===== config.mk =====
export PLATFORM = ihp-sg13g2
export DESIGN_NAME = apb_slave_mem
export DESIGN_NICKNAME = d
export VERILOG_FILES = /design/src/rtl/apb_global_pkg.sv /design/src/rtl/apb_slave_mem_array.sv /design/src/rtl/apb_slave_mem.sv
export SDC_FILE = /design/constraint.sdc
export NUM_CORES = 1
export LEC_CHECK = 0
export CAP_MARGIN = 10
export CORE_ASPECT_RATIO = 0.7
export CORE_MARGIN = 30
export CORE_UTILIZATION = 56
export DETAILED_ROUTE_END_ITERATION = 10
export DONT_BUFFER_PORTS = 1
export PLACE_DENSITY = 0.78
export SLEW_MARGIN = 20
export SYNTH_ARGS = -nofsm -noshare
export SYNTH_HDL_FRONTEND = slang
export SYNTH_SLANG_ARGS = --single-unit

===== constraint.sdc =====
create_clock -name pclk -period 11 [get_ports pclk]
set_clock_uncertainty 0.15 [all_clocks]
set_input_delay 0.55 -clock pclk [delete_from_list [all_inputs] [get_ports pclk]]
set_output_delay 0.55 -clock pclk [all_outputs]
set_load 0.01 [all_outputs]

===== src/rtl/apb_global_pkg.sv =====
`default_nettype none
// ============================================================================
//  Module   : apb_global_pkg
//  Purpose  : Shared types and constants for the APB completer memory:
//             FSM state encoding, transfer direction, response kind and the
//             APB pprot encodings, plus a small pprot decode helper.
//  Ports    : none (package)
//  Revision : 1.0 - initial release
// ============================================================================
package apb_global_pkg;

    // Largest value the 4-bit wait_states input can request.
    localparam int MAX_WAIT_STATES = 15;

    typedef enum logic [1:0] {
        ST_IDLE   = 2'd0,
        ST_SETUP  = 2'd1,
        ST_ACCESS = 2'd2
    } apb_slave_state_e;

    typedef enum logic {
        TX_READ  = 1'b0,
        TX_WRITE = 1'b1
    } tx_type_e;

    typedef enum logic {
        SLV_OKAY  = 1'b0,
        SLV_ERROR = 1'b1
    } slave_error_e;

    // pprot[0] = privileged, pprot[1] = nonsecure, pprot[2] = instruction
    typedef enum logic [2:0] {
        PROT_DATA_SEC_NORMAL    = 3'b000,
        PROT_DATA_SEC_PRIV      = 3'b001,
        PROT_DATA_NSEC_NORMAL   = 3'b010,
        PROT_DATA_NSEC_PRIV     = 3'b011,
        PROT_INSTR_SEC_NORMAL   = 3'b100,
        PROT_INSTR_SEC_PRIV     = 3'b101,
        PROT_INSTR_NSEC_NORMAL  = 3'b110,
        PROT_INSTR_NSEC_PRIV    = 3'b111
    } protection_type_e;

    function automatic logic prot_is_nonsecure(input logic [2:0] prot);
        return prot[1];
    endfunction

endpackage
`default_nettype wire


===== src/rtl/apb_slave_mem_array.sv =====
`default_nettype none
// ============================================================================
//  Module   : apb_slave_mem_array
//  Purpose  : Byte-strobed word storage, cleared by reset. Writes are
//             applied on the rising clock edge for every lane whose strobe
//             is set; reads are combinational from the word index.
//  Ports    : clk      - clock
//             rst      - asynchronous active-high reset (zeroes contents)
//             i_we     - write enable
//             i_idx    - word index
//             i_strb   - byte lane strobes
//             i_wdata  - write data
//             o_rdata  - read data of word i_idx
//  Revision : 1.0 - initial release
// ============================================================================
module apb_slave_mem_array #(
    parameter int DATA_WIDTH = 32,
    parameter int DEPTH      = 16,
    parameter int IDX_W      = 4
) (
    input  logic                    clk,
    input  logic                    rst,
    input  logic                    i_we,
    input  logic [IDX_W-1:0]        i_idx,
    input  logic [DATA_WIDTH/8-1:0] i_strb,
    input  logic [DATA_WIDTH-1:0]   i_wdata,
    output logic [DATA_WIDTH-1:0]   o_rdata
);

    localparam int c_lanes = DATA_WIDTH / 8;

    logic [DATA_WIDTH-1:0] w_word [DEPTH];

    generate
        for (genvar gw = 0; gw < DEPTH; gw++) begin : g_word
            logic [DATA_WIDTH-1:0] r_word;
            logic                  w_sel;

            assign w_sel = i_we && (i_idx == IDX_W'(gw));

            always_ff @(posedge clk or posedge rst) begin
                if (rst) begin
                    r_word <= '0;
                end else if (w_sel) begin
                    for (int l = 0; l < c_lanes; l++) begin
                        if (i_strb[l]) begin
                            r_word[l*8 +: 8] <= i_wdata[l*8 +: 8];
                        end
                    end
                end
            end

            assign w_word[gw] = r_word;
        end
    endgenerate

    assign o_rdata = w_word[i_idx];

endmodule
`default_nettype wire


===== src/rtl/apb_slave_mem.sv =====
`default_nettype none
// ============================================================================
//  Module   : apb_slave_mem
//  Purpose  : APB completer in front of a small byte-strobed memory with
//             programmable wait states, address/alignment error response
//             and a sticky protocol-violation monitor.
//  Config   : APB_PPROT_CHECK_EN - when defined, nonsecure (pprot[1]=1)
//             transfers to the upper half of the word range get pslverr.
//  Ports    : pclk, preset (async, active high)
//             psel, penable, pwrite, paddr, pwdata, pstrb, pprot - APB request
//             wait_states   - wait states for the next transfer
//             pready, prdata, pslverr - APB response (zero outside the
//                                       completing cycle)
//             protocol_err  - sticky protocol violation flag
//  Revision : 1.0 - initial release
// ============================================================================
module apb_slave_mem
    import apb_global_pkg::*;
#(
    parameter int          DATA_WIDTH    = 32,
    parameter int          ADDRESS_WIDTH = 32,
    parameter int          MEM_DEPTH     = 16,
    parameter logic [31:0] BASE_ADDR     = 32'h0000_1000
) (
    input  logic                     pclk,
    input  logic                     preset,
    input  logic                     psel,
    input  logic                     penable,
    input  logic                     pwrite,
    input  logic [ADDRESS_WIDTH-1:0] paddr,
    input  logic [DATA_WIDTH-1:0]    pwdata,
    input  logic [DATA_WIDTH/8-1:0]  pstrb,
    input  logic [2:0]               pprot,
    input  logic [3:0]               wait_states,
    output logic                     pready,
    output logic [DATA_WIDTH-1:0]    prdata,
    output logic                     pslverr,
    output logic                     protocol_err
);

    localparam int c_bytes   = DATA_WIDTH / 8;
    localparam int c_idx_w   = (MEM_DEPTH > 1) ? $clog2(MEM_DEPTH) : 1;
    localparam int c_align_w = $clog2(c_bytes);

    // One extra bit so the end-of-window compare cannot wrap.
    localparam logic [ADDRESS_WIDTH:0]   c_base_ext   = (ADDRESS_WIDTH+1)'(BASE_ADDR);
    localparam logic [ADDRESS_WIDTH:0]   c_limit_ext  = c_base_ext + (ADDRESS_WIDTH+1)'(MEM_DEPTH * c_bytes);
    localparam logic [ADDRESS_WIDTH-1:0] c_base       = ADDRESS_WIDTH'(BASE_ADDR);
    localparam logic [ADDRESS_WIDTH-1:0] c_bytes_a    = ADDRESS_WIDTH'(c_bytes);
    localparam logic [ADDRESS_WIDTH-1:0] c_align_mask = ADDRESS_WIDTH'((1 << c_align_w) - 1);

    // ------------------------------------------------------------------
    // Registered state
    // ------------------------------------------------------------------
    apb_slave_state_e          r_state;
    logic [3:0]                r_cnt;
    logic                      r_pready;
    slave_error_e              r_err;
    tx_type_e                  r_tx;
    logic [ADDRESS_WIDTH-1:0]  r_addr;
    logic [c_idx_w-1:0]        r_idx;
    logic [DATA_WIDTH-1:0]     r_wdata;
    logic [DATA_WIDTH/8-1:0]   r_strb;
    logic [2:0]                r_prot;
    logic                      r_proto_err;

    // ------------------------------------------------------------------
    // Address decode on the live request (used while capturing in SETUP)
    // ------------------------------------------------------------------
    logic [ADDRESS_WIDTH:0]    w_addr_ext;
    logic [ADDRESS_WIDTH-1:0]  w_offset;
    logic [c_idx_w-1:0]        w_idx;
    logic                      w_out_of_range;
    logic                      w_misaligned;
    logic                      w_prot_err;
    logic                      w_setup_err;
    logic                      w_capture_mismatch;
    logic                      w_we;
    logic [DATA_WIDTH-1:0]     w_rdata;

    assign w_addr_ext     = {1'b0, paddr};
    assign w_out_of_range = (w_addr_ext < c_base_ext) || (w_addr_ext >= c_limit_ext);
    assign w_misaligned   = |(paddr & c_align_mask);
    assign w_offset       = paddr - c_base;
    // Index is only meaningful when the address is in range; otherwise the
    // transfer is flagged as an error and the index is never used.
    assign w_idx          = c_idx_w'(w_offset / c_bytes_a);

`ifdef APB_PPROT_CHECK_EN
    assign w_prot_err = prot_is_nonsecure(pprot) &&
                        (w_idx >= c_idx_w'(MEM_DEPTH / 2));
`else
    assign w_prot_err = 1'b0;
`endif

    assign w_setup_err = w_out_of_range || w_misaligned || w_prot_err;

    assign w_capture_mismatch = (r_addr  != paddr)  ||
                                ((r_tx == TX_WRITE) != pwrite) ||
                                (r_wdata != pwdata) ||
                                (r_strb  != pstrb)  ||
                                (r_prot  != pprot);

    // ------------------------------------------------------------------
    // FSM: r_pready is pre-computed so that it is high exactly while the
    // state is ACCESS with the wait counter at zero.
    // ------------------------------------------------------------------
    always_ff @(posedge pclk or posedge preset) begin
        if (preset) begin
            r_state     <= ST_IDLE;
            r_cnt       <= 4'd0;
            r_pready    <= 1'b0;
            r_err       <= SLV_OKAY;
            r_tx        <= TX_READ;
            r_addr      <= '0;
            r_idx       <= '0;
            r_wdata     <= '0;
            r_strb      <= '0;
            r_prot      <= 3'b000;
            r_proto_err <= 1'b0;
        end else begin
            case (r_state)
                ST_IDLE: begin
                    r_pready <= 1'b0;
                    if (penable) begin
                        r_proto_err <= 1'b1;
                    end
                    if (psel && !penable) begin
                        r_state <= ST_SETUP;
                    end
                end

                ST_SETUP: begin
                    r_addr   <= paddr;
                    r_idx    <= w_idx;
                    r_tx     <= pwrite ? TX_WRITE : TX_READ;
                    r_wdata  <= pwdata;
                    r_strb   <= pstrb;
                    r_prot   <= pprot;
                    r_err    <= w_setup_err ? SLV_ERROR : SLV_OKAY;
                    r_cnt    <= wait_states;
                    r_pready <= (wait_states == 4'd0);
                    if (!pwrite && (pstrb != '0)) begin
                        r_proto_err <= 1'b1;
                    end
                    r_state <= ST_ACCESS;
                end

                ST_ACCESS: begin
                    if (psel && penable && w_capture_mismatch) begin
                        r_proto_err <= 1'b1;
                    end
                    if (r_pready) begin
                        // Completing cycle; a new setup phase may already
                        // be on the bus.
                        r_pready <= 1'b0;
                        r_state  <= (psel && !penable) ? ST_SETUP : ST_IDLE;
                    end else if (!psel) begin
                        // Abort before completion: nothing is written.
                        r_state <= ST_IDLE;
                    end else begin
                        if (!penable) begin
                            r_proto_err <= 1'b1;
                        end
                        r_cnt    <= r_cnt - 4'd1;
                        r_pready <= (r_cnt == 4'd1);
                    end
                end

                default: begin
                    r_state  <= ST_IDLE;
                    r_pready <= 1'b0;
                end
            endcase
        end
    end

    // ------------------------------------------------------------------
    // Storage
    // ------------------------------------------------------------------
    assign w_we = r_pready && (r_tx == TX_WRITE) && (r_err == SLV_OKAY);

    apb_slave_mem_array #(
        .DATA_WIDTH (DATA_WIDTH),
        .DEPTH      (MEM_DEPTH),
        .IDX_W      (c_idx_w)
    ) u_array (
        .clk     (pclk),
        .rst     (preset),
        .i_we    (w_we),
        .i_idx   (r_idx),
        .i_strb  (r_strb),
        .i_wdata (r_wdata),
        .o_rdata (w_rdata)
    );

    // ------------------------------------------------------------------
    // Response: everything gated by the completing cycle
    // ------------------------------------------------------------------
    assign pready       = r_pready;
    assign pslverr      = r_pready && (r_err == SLV_ERROR);
    assign prdata       = (r_pready && (r_tx == TX_READ) && (r_err == SLV_OKAY)) ? w_rdata : '0;
    assign protocol_err = r_proto_err;

endmodule
`default_nettype wire

# [Word level (Yosys, flattened, before mapping)]
# Cells that the tools add are included.
[totals] ff_bits=597 word_cells=243
[op_classes] eq_ne=29 magnitude_cmp=3 bitwise=3 n_mux=24 n_reduce_logical=107 n_addsub=2
[op_table] op="AND reduction 2 bit" n=65
[op_table] op="binary-select mux 32 bit (select 4 bit)" n=1
[op_table] op="two-way mux 32 bit" n=3
[op_table] op="!= test 32 bit" n=2
[op_table] op="equality test 4 bit (second input constant)" n=8
[op_table] op=">= comparator 32 x 13 -> 1 bit (second input constant)" n=1
[op_table] op="less-than comparator 32 x 13 -> 1 bit (second input constant)" n=1
[op_table] op="logical AND 1 bit" n=25
[op_table] op="equality test 4 x 3 -> 1 bit (second input constant)" n=4
[op_table] op="two-way mux 1 bit" n=11
[op_table] op="!= test 2 bit (second input constant)" n=5
[op_table] op="equality test 4 x 1 -> 1 bit (second input constant)" n=2
[op_table] op="equality test 4 x 2 -> 1 bit (second input constant)" n=2
[op_table] op="zero test 4 bit" n=2
[op_table] op="two-way mux 4 bit" n=2
[op_table] op="case mux 4 bit (2 select lines)" n=1
[op_table] op="logical OR 1 bit" n=6
[op_table] op="two-way mux 2 bit" n=3
[op_table] op="case mux 2 bit (3 select lines)" n=1
[op_table] op="AND reduction 3 bit" n=2
[op_table] op="subtractor 6 x 1 -> 6 bit (second input constant)" n=1
[op_table] op=">= comparator 5 bit (second input constant)" n=1
[op_table] op="inverter 4 -> 5 bit" n=1
[op_table] op="!= test 4 bit" n=1
[op_table] op="15 further kinds" n=17

# [Depth between registers and ports, before layout]
# Gate-level depths: netlist of run 1.
[depth] word_depth=11 ltp_mapped=9

# [Modules after synthesis]
# Synthesis of run 1 repeated with hierarchy kept, for this count alone.
[hier_totals] cells_unflattened=1904 area_unflattened_um2=52094.4
[modules_own_cells] mod="apb_slave_mem_array" n_inst=1 cells_each=1535 seq_area_each_um2=25082.3 area_per_inst_um2=44314.3
[modules_own_cells] mod="apb_slave_mem" n_inst=1 cells_each=369 seq_area_each_um2=3968.1 area_per_inst_um2=7780.1

# [Worst setup path after synthesis of run 1]
# No wires, ideal clock.
[synth_timing] path_kind="flip-flop to output port" from="register r_addr[2] (netlist name)" to="output prdata[27]" t_required_ns=10.300 stages_incl_launch_ff=8 n_path_buf=4 arrival_time_ns=1.082 path_slack_ns=9.218 cell_sequence="dfrbpq_1 buf_4 buf_8 buf_8 buf_4 mux4_1 mux4_1 nor2b_1"
[synth_rtl] element="to (decl)" line="apb_slave_mem.sv:36" source="output logic [DATA_WIDTH-1:0] prdata,"

==> results of run 1 <==
==> area by class of cell <==
class / instances / area share
antenna: 2 / 0.0001976
sequential: 593 / 0.5273
clock inverter: 1 / 0.00009880
timing repair buffer: 237 / 0.03122
multi-input combinational: 1017 / 0.3596
inverter: 9 / 0.0008892
clock buffer: 98 / 0.08069
==> metal layers <==
metal   global-route usage  part of all wire  up-vias
Metal5                   0           0.00028        -
Metal4            0.001173             0.021        3
Metal3              0.1618              0.46      248
Metal2              0.2287              0.52     7872
Metal1                   -                 -     7536
==> flip-flops by register name, summed over array words and instances, names as in the netlist, 2 cells and up <==
name and flops:
r_cnt 4, u_array.g_word.r_word 512, r_strb 4, r_state 2
r_prot 3, r_addr 32, r_wdata 32
==> per-stage QoR <==
step,power [uW],instance area (sq um),worst slack (ns),instances,util
3_5_place_dp,4190,50630,7.694,1856,0.5615
3_3_place_gp,4165,50630,7.802,1856,0.5615
5_1_grt,6246,55090,7.171,1957,0.6110
6_report,6127,55090,7.369,1957,0.6110
2_1_floorplan,4100,51280,0.1429,1819,-
4_1_cts,6113,55080,7.330,1955,0.6109
==> logic make-up after synthesis <==
group	count (synthesis)
multiplexers	744
AND/OR/NAND/NOR	185
flip-flops	593
buffers and inverters	209
XOR/XNOR	74
AO/OA/AOI/OAI	14
==> Yosys cell counts <==
cell type  number  area, sq um
dfrbpq_1      593        29050
mux2_1        584        10600
mux4_1        160         6096
buf_1          77        558.8
buf_4          64        929.0
nand2_2        61        664.1
xor2_1         61        885.4
nor2b_1        36        326.6
buf_2          35        317.5
nor4_1         27        293.9
buf_8          24        566.1
xnor2_1        13        188.7
inv_1           9        48.99
nand2_1         9        65.32
nand4_1         9        97.98
nor2_2          9        97.98
o21ai_1         9        81.65
nand2b_1        6        54.43
nor2_1          6        43.55
nand3_1         4        36.29
nor2b_2         4        50.80
nor3_1          4        36.29
a22oi_1         3        32.55
and2_1          3        27.22
nor4_2          3        65.32
a21oi_1         2        18.14
nand3b_1        2        25.40
or3_1           1        12.70
or4_1           1        14.52
==> power breakdown <==
| part | switching (uW) | internal [uW] |
|---|---|---|
| Sequential | 92.6 | 3080 |
| Clock | 652 | 1290 |
| Combinational | 416 | 586 |
==> critical path, delay by kind of cell, from the launching register on <==
kind	cells	cell delay, ns
simple gates	1	0.11
mux	2	0.53
flops	1	0.24
buf+inv	5	1.73
==> final timing paths <==
check                                  startpoint  slack [ns]                                   endpoint
max in group asynchronous                  preset        8.50  u_array.g_word[15].r_word[13]$_DFFE_PP0P_
min in group asynchronous                  preset        0.33    u_array.g_word[6].r_word[4]$_DFFE_PP0P_
max                         r_addr[2]$_DFFE_PP0P_        7.37                                 prdata[20]
min                                       penable        0.14                     r_state[0]$_DFFE_PP0P_
max reg2reg                r_state[1]$_DFFE_PP0P_        8.62                    r_wdata[12]$_DFFE_PP0P_
min reg2reg                r_addr[12]$_DFFE_PP0P_        0.16                     r_addr[12]$_DFFE_PP0P_
==> summary.md, run 1 <==
| Metric | Value |
|---|---|
| Worst-path cell chain | `buf_1, buf_1, buf_1, buf_1, buf_1, mux4_1, mux4_1, nor2b_1` |
| Reg2Reg Depth | `7` |
| Failing checks | `fanout limit` |
| CTS Root Cell | `buf_16` |
| Final Hold Violating Endpoints | `0` |
| Clock sink total | `593` |
| Initial Util | `0.5687` |
| # fillers | `3843` |
| Post-Syn Area | `0.05128 sq mm` |
| TritonCTS clock tree | `done` |
| Hold Path Class | `in -> reg` |
| Worst slew pin tran | `0.7085 ns` |
| Die height | `313.2 microns` |
| Outcome | `finished, violations left` |
| CTS Hold Bufs | `0` |
| Vias | `15659` |
| IO Count | `115` |
| Slowest cell on crit path | `buf_1` |
| Area of the multi-input gates | `0.01981 sq mm` |
| Tmin final | `3.631 ns` |
| WL/cell | `51.20 microns` |
| Clock Path Buffers | `3` |
| Initial antenna violation count | `1` |
| Mean post-synth cell area | `28.19 sq um` |
| P&R area growth vs syn | `7.430%` |
| Number of global-route vias before repair | `16970` |
| Die Wd | `421.7 microns` |
| Post-CTS Setup Repair Bufs | `0` |
| Simple-gate share of the synthesized area | `0.03729` |
| Cts repair resizes | `0` |
| Largest net degree at the start of global routing | `17` |
| CTS Buf Count | `92` |
| Cell variety after synth | `29` |
| Peak supply drop | `2.116 mV` |
| Slowest cell delay on critical path | `0.40 ns` |
| Final Cycle Share | `0.3301` |
| Die area | `0.1321 sq mm` |
| # H-tree levels | `4` |
| Congestion Overflow GR | `0` |
| RSZ-0062 raised after global routing | `false` |
| First-pass GRT wire length | `144000 microns` |
| FMAX | `275.4 MHz` |
| Port buffer count | `0` |
| Via/cell ratio | `8.002` |
| Pre-Repair DR Iteration Count | `4` |
| ANT nets after route | `0` |
| Leakage Power | `2.651 uW` |
| Post-Route WL | `100200 microns` |
| Max Cap Violations | `0` |
| Hold depth | `1` |
| Tapcells | `0` |
| Mux share of post-synthesis cell area | `0.3255` |
| Starting DRT DRC Count | `838` |
| Area share of xor/xnor cells in the synthesized design | `0.02095` |
| CORE AREA | `0.09017 sq mm` |
| Max-fanout violation count | `1` |
| Compound-Gate Fraction of Synth Area | `0.002581` |
| TNS Setup | `0 ns` |
| Drc violations | `0` |
| PD cells | `111.2 mW/mm^2` |
| DR WL Metal4 | `2124 microns` |
| #FFs+latches synth | `593` |
| Final Max Tran Viols | `0` |
| Tot GR Track Use | `0.09632` |
| Kind of critical path | `reg -> out` |
| Most common cell after layout, fill and taps aside | `dfrbpq_1` |
| Sequential cell area | `0.02905 sq mm` |
| Sequential fraction of the synthesis area | `0.5665` |
| Worst endpoint data arrival time | `2.93 ns` |
| Yosys Warn Count | `1` |
| Setup violators final | `0` |
| RePlAce Congestion | `0.4789` |
| WP data required | `10.30 ns` |
| Commonest cells after routing, fill and taps aside | `593 x dfrbpq_1, 584 x mux2_1, 237 x buf_1` |
| Worst-path clk slew | `0.02 ns` |
| Setup crit end kind | `primary output` |
| Worst relative slew slack | `0.7174` |
| Syn_nets | `1899` |
| Critical Path Start Type | `flop` |
| Layout Nets | `2030` |
| Post-Synthesis Cells | `1819` |
| Crit Path Max Fanout | `8` |
| Final Hold Slack | `0.1386 ns` |
| Row cnt | `66` |
| Metal2 wire length | `52080 microns` |
| Layout cell share with drive strength beyond 1 | `0.08951` |
| Clk Latency, worst-skew pair | `0.32 ns` |
| Main combinational cell family by area after synthesis | `multiplexers` |
| Metal3 wire length | `45970 microns` |
| Detailed placement HPWL | `72170 microns` |
| Critical Path Most Common Cell | `buf_1` |
No activity file was read; power rests on OpenSTA's default activity.
==> run 2, diff against run 1 <==
--- a/config.mk
+++ b/config.mk
@@ -5,13 +5,14 @@
 export SDC_FILE = /design/constraint.sdc
 export NUM_CORES = 1
 export LEC_CHECK = 0
+export ABC_AREA = 1
 export CAP_MARGIN = 10
 export CORE_ASPECT_RATIO = 0.7
 export CORE_MARGIN = 30
-export CORE_UTILIZATION = 56
+export CORE_UTILIZATION = 60
 export DETAILED_ROUTE_END_ITERATION = 10
 export DONT_BUFFER_PORTS = 1
-export PLACE_DENSITY = 0.78
+export PLACE_DENSITY = 0.8
 export SLEW_MARGIN = 20
 export SYNTH_ARGS = -nofsm -noshare
 export SYNTH_HDL_FRONTEND = slang
==> constraint.sdc (replaced) <==
create_clock -name pclk -period 3.7 [get_ports pclk]
set_clock_uncertainty 0.15 [all_clocks]
set_input_delay 0.185 -clock pclk [delete_from_list [all_inputs] [get_ports pclk]]
set_output_delay 0.185 -clock pclk [all_outputs]
set_load 0.01 [all_outputs]
==> summary.md, run 2 <==
| Metric | Value |
|---|---|
| Outcome | `finished, violations left` |
| Failing checks | `fanout limit` |
| PD cells | `308.4 mW/mm^2 (+180%)` |
| Clk Latency, worst-skew pair | `0.32 ns (about the same)` |
| Clock sink total | `593 (unchanged)` |
| Cts repair resizes | `0 (unchanged)` |
| IO Count | `115 (unchanged)` |
| CTS Buf Count | `92 (unchanged)` |
| Setup crit end kind | `primary output` |
| Clock Path Buffers | `3 (unchanged)` |
| Slowest cell on crit path | `nor2_1` |
| #FFs+latches synth | `593 (unchanged)` |
| Number of global-route vias before repair | `22973 (+35%)` |
| Starting DRT DRC Count | `2126 (+150%)` |
| Commonest cells after routing, fill and taps aside | `593 x dfrbpq_1, 542 x nand2_1, 526 x o21ai_1` |
| Row cnt | `65 (-1.5%)` |
| Worst endpoint data arrival time | `2.43 ns (-0.50 ns)` |
| Worst-path clk slew | `0.02 ns (about the same)` |
| CTS Hold Bufs | `82 (+82)` |
| Initial Util | `0.6047 (+0.03598)` |
| # H-tree levels | `4 (unchanged)` |
| Pre-Repair DR Iteration Count | `5 (+1)` |
| WP data required | `3.37 ns (-6.93 ns)` |
| Congestion Overflow GR | `0 (unchanged)` |
| Crit Path Max Fanout | `8 (unchanged)` |
| Worst slew pin tran | `0.5985 ns (-0.1100 ns)` |
| First-pass GRT wire length | `172600 microns (+20%)` |
| Ranking of synthesized cells by instance count | `593 x dfrbpq_1, 542 x nand2_1, 526 x o21ai_1` |
| Metal2 wire length | `55840 microns (+7.2%)` |
| FF-to-FF End | `u_array.g_word[12].r_word[2]$_DFFE_PP0P_` |
| Die area | `0.1269 sq mm (-4.0%)` |
| TritonCTS clock tree | `done` |
| WL/cell | `36.56 microns (-29%)` |
| FF-to-FF setup slack | `1.39 ns (-7.23 ns)` |
| Sequential fraction of the synthesis area | `0.5551 (-0.01139)` |
| Max Cap Violations | `0 (unchanged)` |
| Leakage Power | `2.344 uW (-12%)` |
| Syn_nets | `2889 (+52%)` |
| Metal3 wire length | `48550 microns (+5.6%)` |
| Post-CTS Setup Repair Bufs | `0 (unchanged)` |
| Total chip power | `17210 uW (+180%)` |
| Tmin final | `2.764 ns` |
| Max-fanout violation count | `1 (unchanged)` |
| Share of the synthesized area in the top cell type | `0.5551 (-0.01139)` |
| RSZ-0062 raised after global routing | `false` |
| Final Cycle Share | `0.7472` |
| Setup violators final | `0 (unchanged)` |
| Biggest area consumer among synthesized cells | `dfrbpq_1` |
| Die height | `307.1 microns (-1.9%)` |
| CORE AREA | `0.08657 sq mm (-4.0%)` |
| Tapcells | `0 (unchanged)` |
| Most common cell after layout, fill and taps aside | `dfrbpq_1` |
| P&R area growth vs syn | `6.638%` |
| Port buffer count | `0 (unchanged)` |
| CTS Root Cell | `buf_16` |
| Kind of critical path | `reg -> out` |
| Worst relative slew slack | `0.7613 (+0.04387)` |
| CP delay by family, top | `buffers and inverters` |
| Tot GR Track Use | `0.1138 (+0.01747)` |
| Peak supply drop | `11.85 mV (+460%)` |
| Post-Route WL | `114600 microns (+14%)` |
| Diodes inserted | `0 (-2)` |
| Top reg by flops | `u_array.g_word.r_word` |
| Largest net degree at the start of global routing | `17 (unchanged)` |
| Slowest cell delay on critical path | `0.31 ns (-0.09 ns)` |
| PnR worst setup slack | `0.9355 ns (-6.434 ns)` |
| Worst Hold End | `u_array.g_word[1].r_word[2]$_DFFE_PP0P_` |
| Buffers & Inverters on Critical Path | `5 (unchanged)` |
| Critical Path Most Common Cell | `buf_1` |
| Drc violations | `0 (unchanged)` |
| Yosys Warn Count | `1 (unchanged)` |
| Ys flop type | `dfrbpq_1` |
| Pre-CTS WS | `1.299 ns (-6.395 ns)` |
| Core Util, Final | `0.6448 (+0.03386)` |
| FMAX | `361.7 MHz` |
| Hold Path Class | `reg -> reg` |
| Mean post-synth cell area | `18.63 sq um (-34%)` |
| Detailed placement HPWL | `82260 microns (+14%)` |
| Final Hold Violating Endpoints | `0 (unchanged)` |
| Hold depth | `2 (+1)` |
| Final Hold Slack | `0.1365 ns (-0.002080 ns)` |
| R2R Path Start | `pready$_DFF_PP0_` |
| Final Max Tran Viols | `0 (unchanged)` |
| Initial antenna violation count | `0 (-1)` |
| Regs by FF count | `u_array.g_word.r_word (512), r_addr (32), r_wdata (32)` |
| Reg2Reg Depth | `8 (+1)` |
| Critical Path Start Type | `flop` |
| TNS Setup | `0 ns (unchanged)` |
| RePlAce Congestion | `0.4766 (-0.48%)` |
| DR WL Metal4 | `10070 microns (+370%)` |
| Cell variety after synth | `28 (-3.4%)` |
| Min-delay src | `u_array.g_word[1].r_word[2]$_DFFE_PP0P_` |
| Vias | `23577 (+51%)` |
| Layout cell share with drive strength beyond 1 | `0.08612 (-0.003390)` |
| Worst-path cell chain | `inv_4, nor2_1, buf_1, buf_1, buf_1, buf_1, a22oi_1, a21oi_1, nor3_1, a21oi_1` |
| ANT nets after route | `0 (unchanged)` |
| Largest cells by area after synthesis | `dfrbpq_1 56%, o21ai_1 9.1%, nand2_1 7.5%, a22oi_1 5.9%, buf_16 4.7%` |
| Layout Nets | `3210 (+58%)` |
| Largest register FFs | `512 (unchanged)` |
| Post-Syn Area | `0.05235 sq mm (+2.1%)` |
| Most numerous cell in the Yosys netlist | `dfrbpq_1` |
| Via/cell ratio | `7.521 (-6.0%)` |
| Die Wd | `413.0 microns (-2.1%)` |
| Post-Synthesis Cells | `2809 (+54%)` |
-- run 2: changes by cell type after synthesis, moves of 32 or more --
| cell | change |
|---|---|
| nand2_1 | +533 |
| nor2b_1 | -32 |
| o21ai_1 | +517 |
| nor2_1 | +80 |
| xor2_1 | -49 |
| a22oi_1 | +281 |
| mux2_1 | -553 |
| buf_16 | +54 |
| a21oi_1 | +140 |
| inv_1 | +40 |
| nand2_2 | +71 |
| xnor2_1 | +46 |
| mux4_1 | -160 |
-- run 2: worst min-delay path, stage by stage (launching register included) --
cell	delay (ns)
dfrbpq_1	0.17
nand2_1	0.04
o21ai_1	0.04
-- run 2: cell type report --
type                            count  area (sq um)
Clock buffer                       98          4445
Multi-Input combinational cell   1884         17560
Timing Repair Buffer              496          4355
Inverter                           63         402.8
Clock inverter                      1         5.443
Fill cell                        3845         30750
Sequential cell                   593         29050
-- run 2: cells by family (layout without fill, tap and decap cells) --
logic type	count (synthesis)	after routing	synth area share
simple gates	822	822	0.1283
xor+xnor	71	71	0.01969
buf+inv	332	658	0.1096
compound gates	960	960	0.1766
mux	31	31	0.01075
flops	593	593	0.5551
-- run 2: power breakdown --
part           total [uW]  switching, uW  internal, uW
clock network        5780           1940          3840
logic                2070           1550           520
registers            9360            202          9160
-- run 2: metrics by stage --
step	std cells	instance area (sq um)
floorplan	2809	52350
global placement	2954	50030
detailed placement	2954	50030
CTS	3135	55820
global route	3135	55820
finish	3135	55820
-- run 2: worst max path at each step --
stage | slack, ns | depth (start not counted) | end | start
after CTS | 0.92 | 10 | prdata[23] | r_addr[2]$_DFFE_PP0P_
after global routing | 0.72 | 10 | prdata[23] | r_addr[2]$_DFFE_PP0P_
after detailed placement | 1.30 | 10 | prdata[23] | r_addr[2]$_DFFE_PP0P_
after global placement | 1.31 | 10 | prdata[23] | r_addr[2]$_DFFE_PP0P_
after floorplan | 0.62 | 1 | pready$_DFF_PP0_ | preset
final | 0.94 | 10 | prdata[23] | r_addr[2]$_DFFE_PP0P_
-- run 2: per-layer routing --
layer / share of wire / vias up / GRT usage
Metal2: 0.49 / 11423 / 0.2860
Metal3: 0.42 / 1343 / 0.1722
Metal1: - / 10788 / -
Metal5: 0.0014 / - / 0.00002655
Metal4: 0.088 / 23 / 0.009886
==> run 3, diff against run 2 <==
==> constraint.sdc (replaced) <==
create_clock -name pclk -period 2.6 [get_ports pclk]
set_clock_uncertainty 0.15 [all_clocks]
set_input_delay 0.13 -clock pclk [delete_from_list [all_inputs] [get_ports pclk]]
set_output_delay 0.13 -clock pclk [all_outputs]
set_load 0.01 [all_outputs]
==> summary.md, run 3 (synthesized netlist as in run 2, its figures left out) <==
| Metric | Value |
|---|---|
| ANT nets after route | `0 (unchanged)` |
| Int Power | `19260 uW (+42%)` |
| Worst relative slew slack | `0.7568 (-0.004477)` |
| Diodes inserted | `0 (unchanged)` |
| Clk Latency, worst-skew pair | `0.33 ns (about the same)` |
| Initial Util | `0.6047 (unchanged)` |
| Largest net degree at the start of global routing | `17 (unchanged)` |
| RePlAce Congestion | `0.4806 (+0.84%)` |
| CTS Root Cell | `buf_16` |
| Setup violators final | `0 (unchanged)` |
| Row cnt | `65 (unchanged)` |
| P&R area growth vs syn | `6.880%` |
| P_sw | `5292 uW (+44%)` |
| DR WL Metal4 | `9985 microns (-0.83%)` |
| Metal2 wire length | `56090 microns (+0.44%)` |
| # H-tree levels | `4 (unchanged)` |
| Clock network fraction of design power | `0.336 (about the same)` |
| Sequential Power Share | `0.543 (about the same)` |
| Final Cycle Share | `0.9509` |
| Kind of critical path | `reg -> out` |
| IO Count | `115 (unchanged)` |
| Largest register FFs | `512 (unchanged)` |
| Reg2Reg Depth | `8 (unchanged)` |
| Vias | `23533 (-0.19%)` |
| Leakage Power | `2.332 uW (-0.51%)` |
| Worst slew pin tran | `0.6097 ns (+0.01123 ns)` |
| Peak supply drop | `6.514 mV (-45%)` |
| Most common cell after layout, fill and taps aside | `dfrbpq_1` |
| Layout Nets | `3225 (+0.47%)` |
| Die area | `0.1269 sq mm (unchanged)` |
| Starting DRT DRC Count | `2035 (-4.3%)` |
| Post-Route WL | `116000 microns (+1.2%)` |
| Drc violations | `0 (unchanged)` |
| Commonest cells after routing, fill and taps aside | `593 x dfrbpq_1, 541 x nand2_1, 526 x o21ai_1` |
| FF-to-FF setup slack | `0.55 ns (-0.84 ns)` |
| Tapcells | `0 (unchanged)` |
| Final Max Tran Viols | `0 (unchanged)` |
| Post-CTS Setup Repair Bufs | `0 (unchanged)` |
| Die height | `307.1 microns (unchanged)` |
| Area of the multi-input gates | `0.01757 sq mm (about the same)` |
| Initial antenna violation count | `0 (unchanged)` |
| Clock Path Buffers | `3 (unchanged)` |
| FF-to-FF End | `u_array.g_word[13].r_word[18]$_DFFE_PP0P_` |
| Hold depth | `3 (+1)` |
| CORE AREA | `0.08657 sq mm (unchanged)` |
| Die Wd | `413.0 microns (unchanged)` |
| TritonCTS clock tree | `done` |
| Detailed placement HPWL | `82930 microns (+0.81%)` |
| WP data required | `2.32 ns (-1.05 ns)` |
| Top reg by flops | `u_array.g_word.r_word` |
| Sw Ratio | `0.2155 (+0.001442)` |
| Metal3 wire length | `49510 microns (+2.0%)` |
| Final Hold Slack | `0.1341 ns (-0.002395 ns)` |
| Failing checks | `fanout limit` |
| Port buffer count | `0 (unchanged)` |
| Comb pwr share | `0.121 (about the same)` |
| Worst-path clk slew | `0.02 ns (about the same)` |
| Max Cap Violations | `0 (unchanged)` |
| Worst endpoint data arrival time | `2.19 ns (-0.24 ns)` |
| Sequential cell area | `0.02905 sq mm (unchanged)` |
| Congestion Overflow GR | `0 (unchanged)` |
| Outcome | `finished, violations left` |
| R2R Path Start | `r_err$_DFFE_PP0P_` |
| Hold Path Class | `in -> reg` |
| Tot GR Track Use | `0.1153 (+0.001463)` |
| RSZ-0062 raised after global routing | `false` |
| Regs by FF count | `u_array.g_word.r_word (512), r_addr (32), r_wdata (32)` |
| PD cells | `438.9 mW/mm^2 (+42%)` |
| FMAX | `404.5 MHz` |
| Core Util, Final | `0.6463 (+0.001468)` |
| Pre-CTS WS | `0.5751 ns (-0.7237 ns)` |
| Clock sink total | `593 (unchanged)` |
| Number of global-route vias before repair | `22969 (-0.017%)` |
| First-pass GRT wire length | `173600 microns (+0.59%)` |
| TNS Setup | `0 ns (unchanged)` |
| # fillers | `3852 (+0.18%)` |
| Total chip power | `24560 uW (+43%)` |
| CTS Buf Count | `92 (unchanged)` |
| Crit Path Max Fanout | `8 (unchanged)` |
| Final Hold Violating Endpoints | `0 (unchanged)` |
| Via/cell ratio | `7.471 (-0.66%)` |
| Tmin final | `2.472 ns` |
| Layout cell share with drive strength beyond 1 | `0.08984 (+0.003717)` |
| Worst Hold End | `r_wdata[24]$_DFFE_PP0P_` |
| Setup crit end kind | `primary output` |
| PnR worst setup slack | `0.1276 ns (-0.8079 ns)` |
| WL/cell | `36.82 microns (+0.69%)` |
| Pre-Repair DR Iteration Count | `6 (+1)` |
| Critical Path Start Type | `flop` |
| Min-delay src | `pwdata[24]` |
| Max-fanout violation count | `1 (unchanged)` |
==> run 3: cell types whose count changed in the layout (fill, tap and decap cells not counted), sizes merged <==
| cell | previous run | this run |
|---|---|---|
| dlygate4sd3 | 82 | 81 |
| buf | 512 | 528 |
==> run 3: power by group through the flow <==
stage | Combinational [uW] | Clock (uW) | Sequential (uW)
global route | 3180 | 8520 | 13300
floorplan | 1910 | 0 | 13300
finish | 2980 | 8250 | 13300
global placement | 2650 | 0 | 13400
CTS | 2850 | 8190 | 13300
detailed placement | 2730 | 0 | 13400
==> run 3: layout make-up <==
cell class	count	area share
clock buffer	98	0.07946
clock inverter	1	0.00009729
inverter	63	0.007329
multi-input combinational	1884	0.3140
sequential	593	0.5192
timing repair buffer	511	0.07991
==> run 3: worst max-delay path by stage <==
stage                                     start                to  slack (ns)  depth (start not counted)
after floorplan                          preset  pready$_DFF_PP0_        0.82                          1
after global placement    r_addr[2]$_DFFE_PP0P_        prdata[24]        0.55                          9
after detailed placement  r_addr[3]$_DFFE_PP0P_        prdata[24]        0.58                          9
after CTS                 r_addr[2]$_DFFE_PP0P_        prdata[21]        0.17                          9
after global routing      r_addr[2]$_DFFE_PP0P_        prdata[14]       0.004                          9
final                     r_addr[2]$_DFFE_PP0P_        prdata[21]        0.13                          9
==> run 3: timing repair <==
item,CTS,global route
hold buffers,81,0
gates resized for setup,0,1
hold endpoints to repair,93,0
endpoints found under the setup margin,0,1
==> run 3: layer usage <==
layer,up-vias,global-route usage,part of all wire
Metal3,1215,0.1757,0.43
Metal5,-,0.0007170,0.0033
Metal1,10823,-,-
Metal4,37,0.01772,0.086
Metal2,11458,0.2796,0.48
==> run 3: per-stage QoR <==
stage	instance area [sq um]	instances
after floorplan	52360	2809
after global placement	50170	2970
after detailed placement	50170	2970
after CTS	55940	3150
after global routing	55950	3150
final	55950	3150
==> run 3: critical path: stages (launching register included) <==
cell	delay (ns)
dfrbpq_1	0.25
inv_4	0.05
nor2_1	0.34
buf_1	0.29
buf_1	0.24
buf_1	0.23
a22oi_1	0.11
a21oi_1	0.10
nor3_1	0.08
a21oi_1	0.17
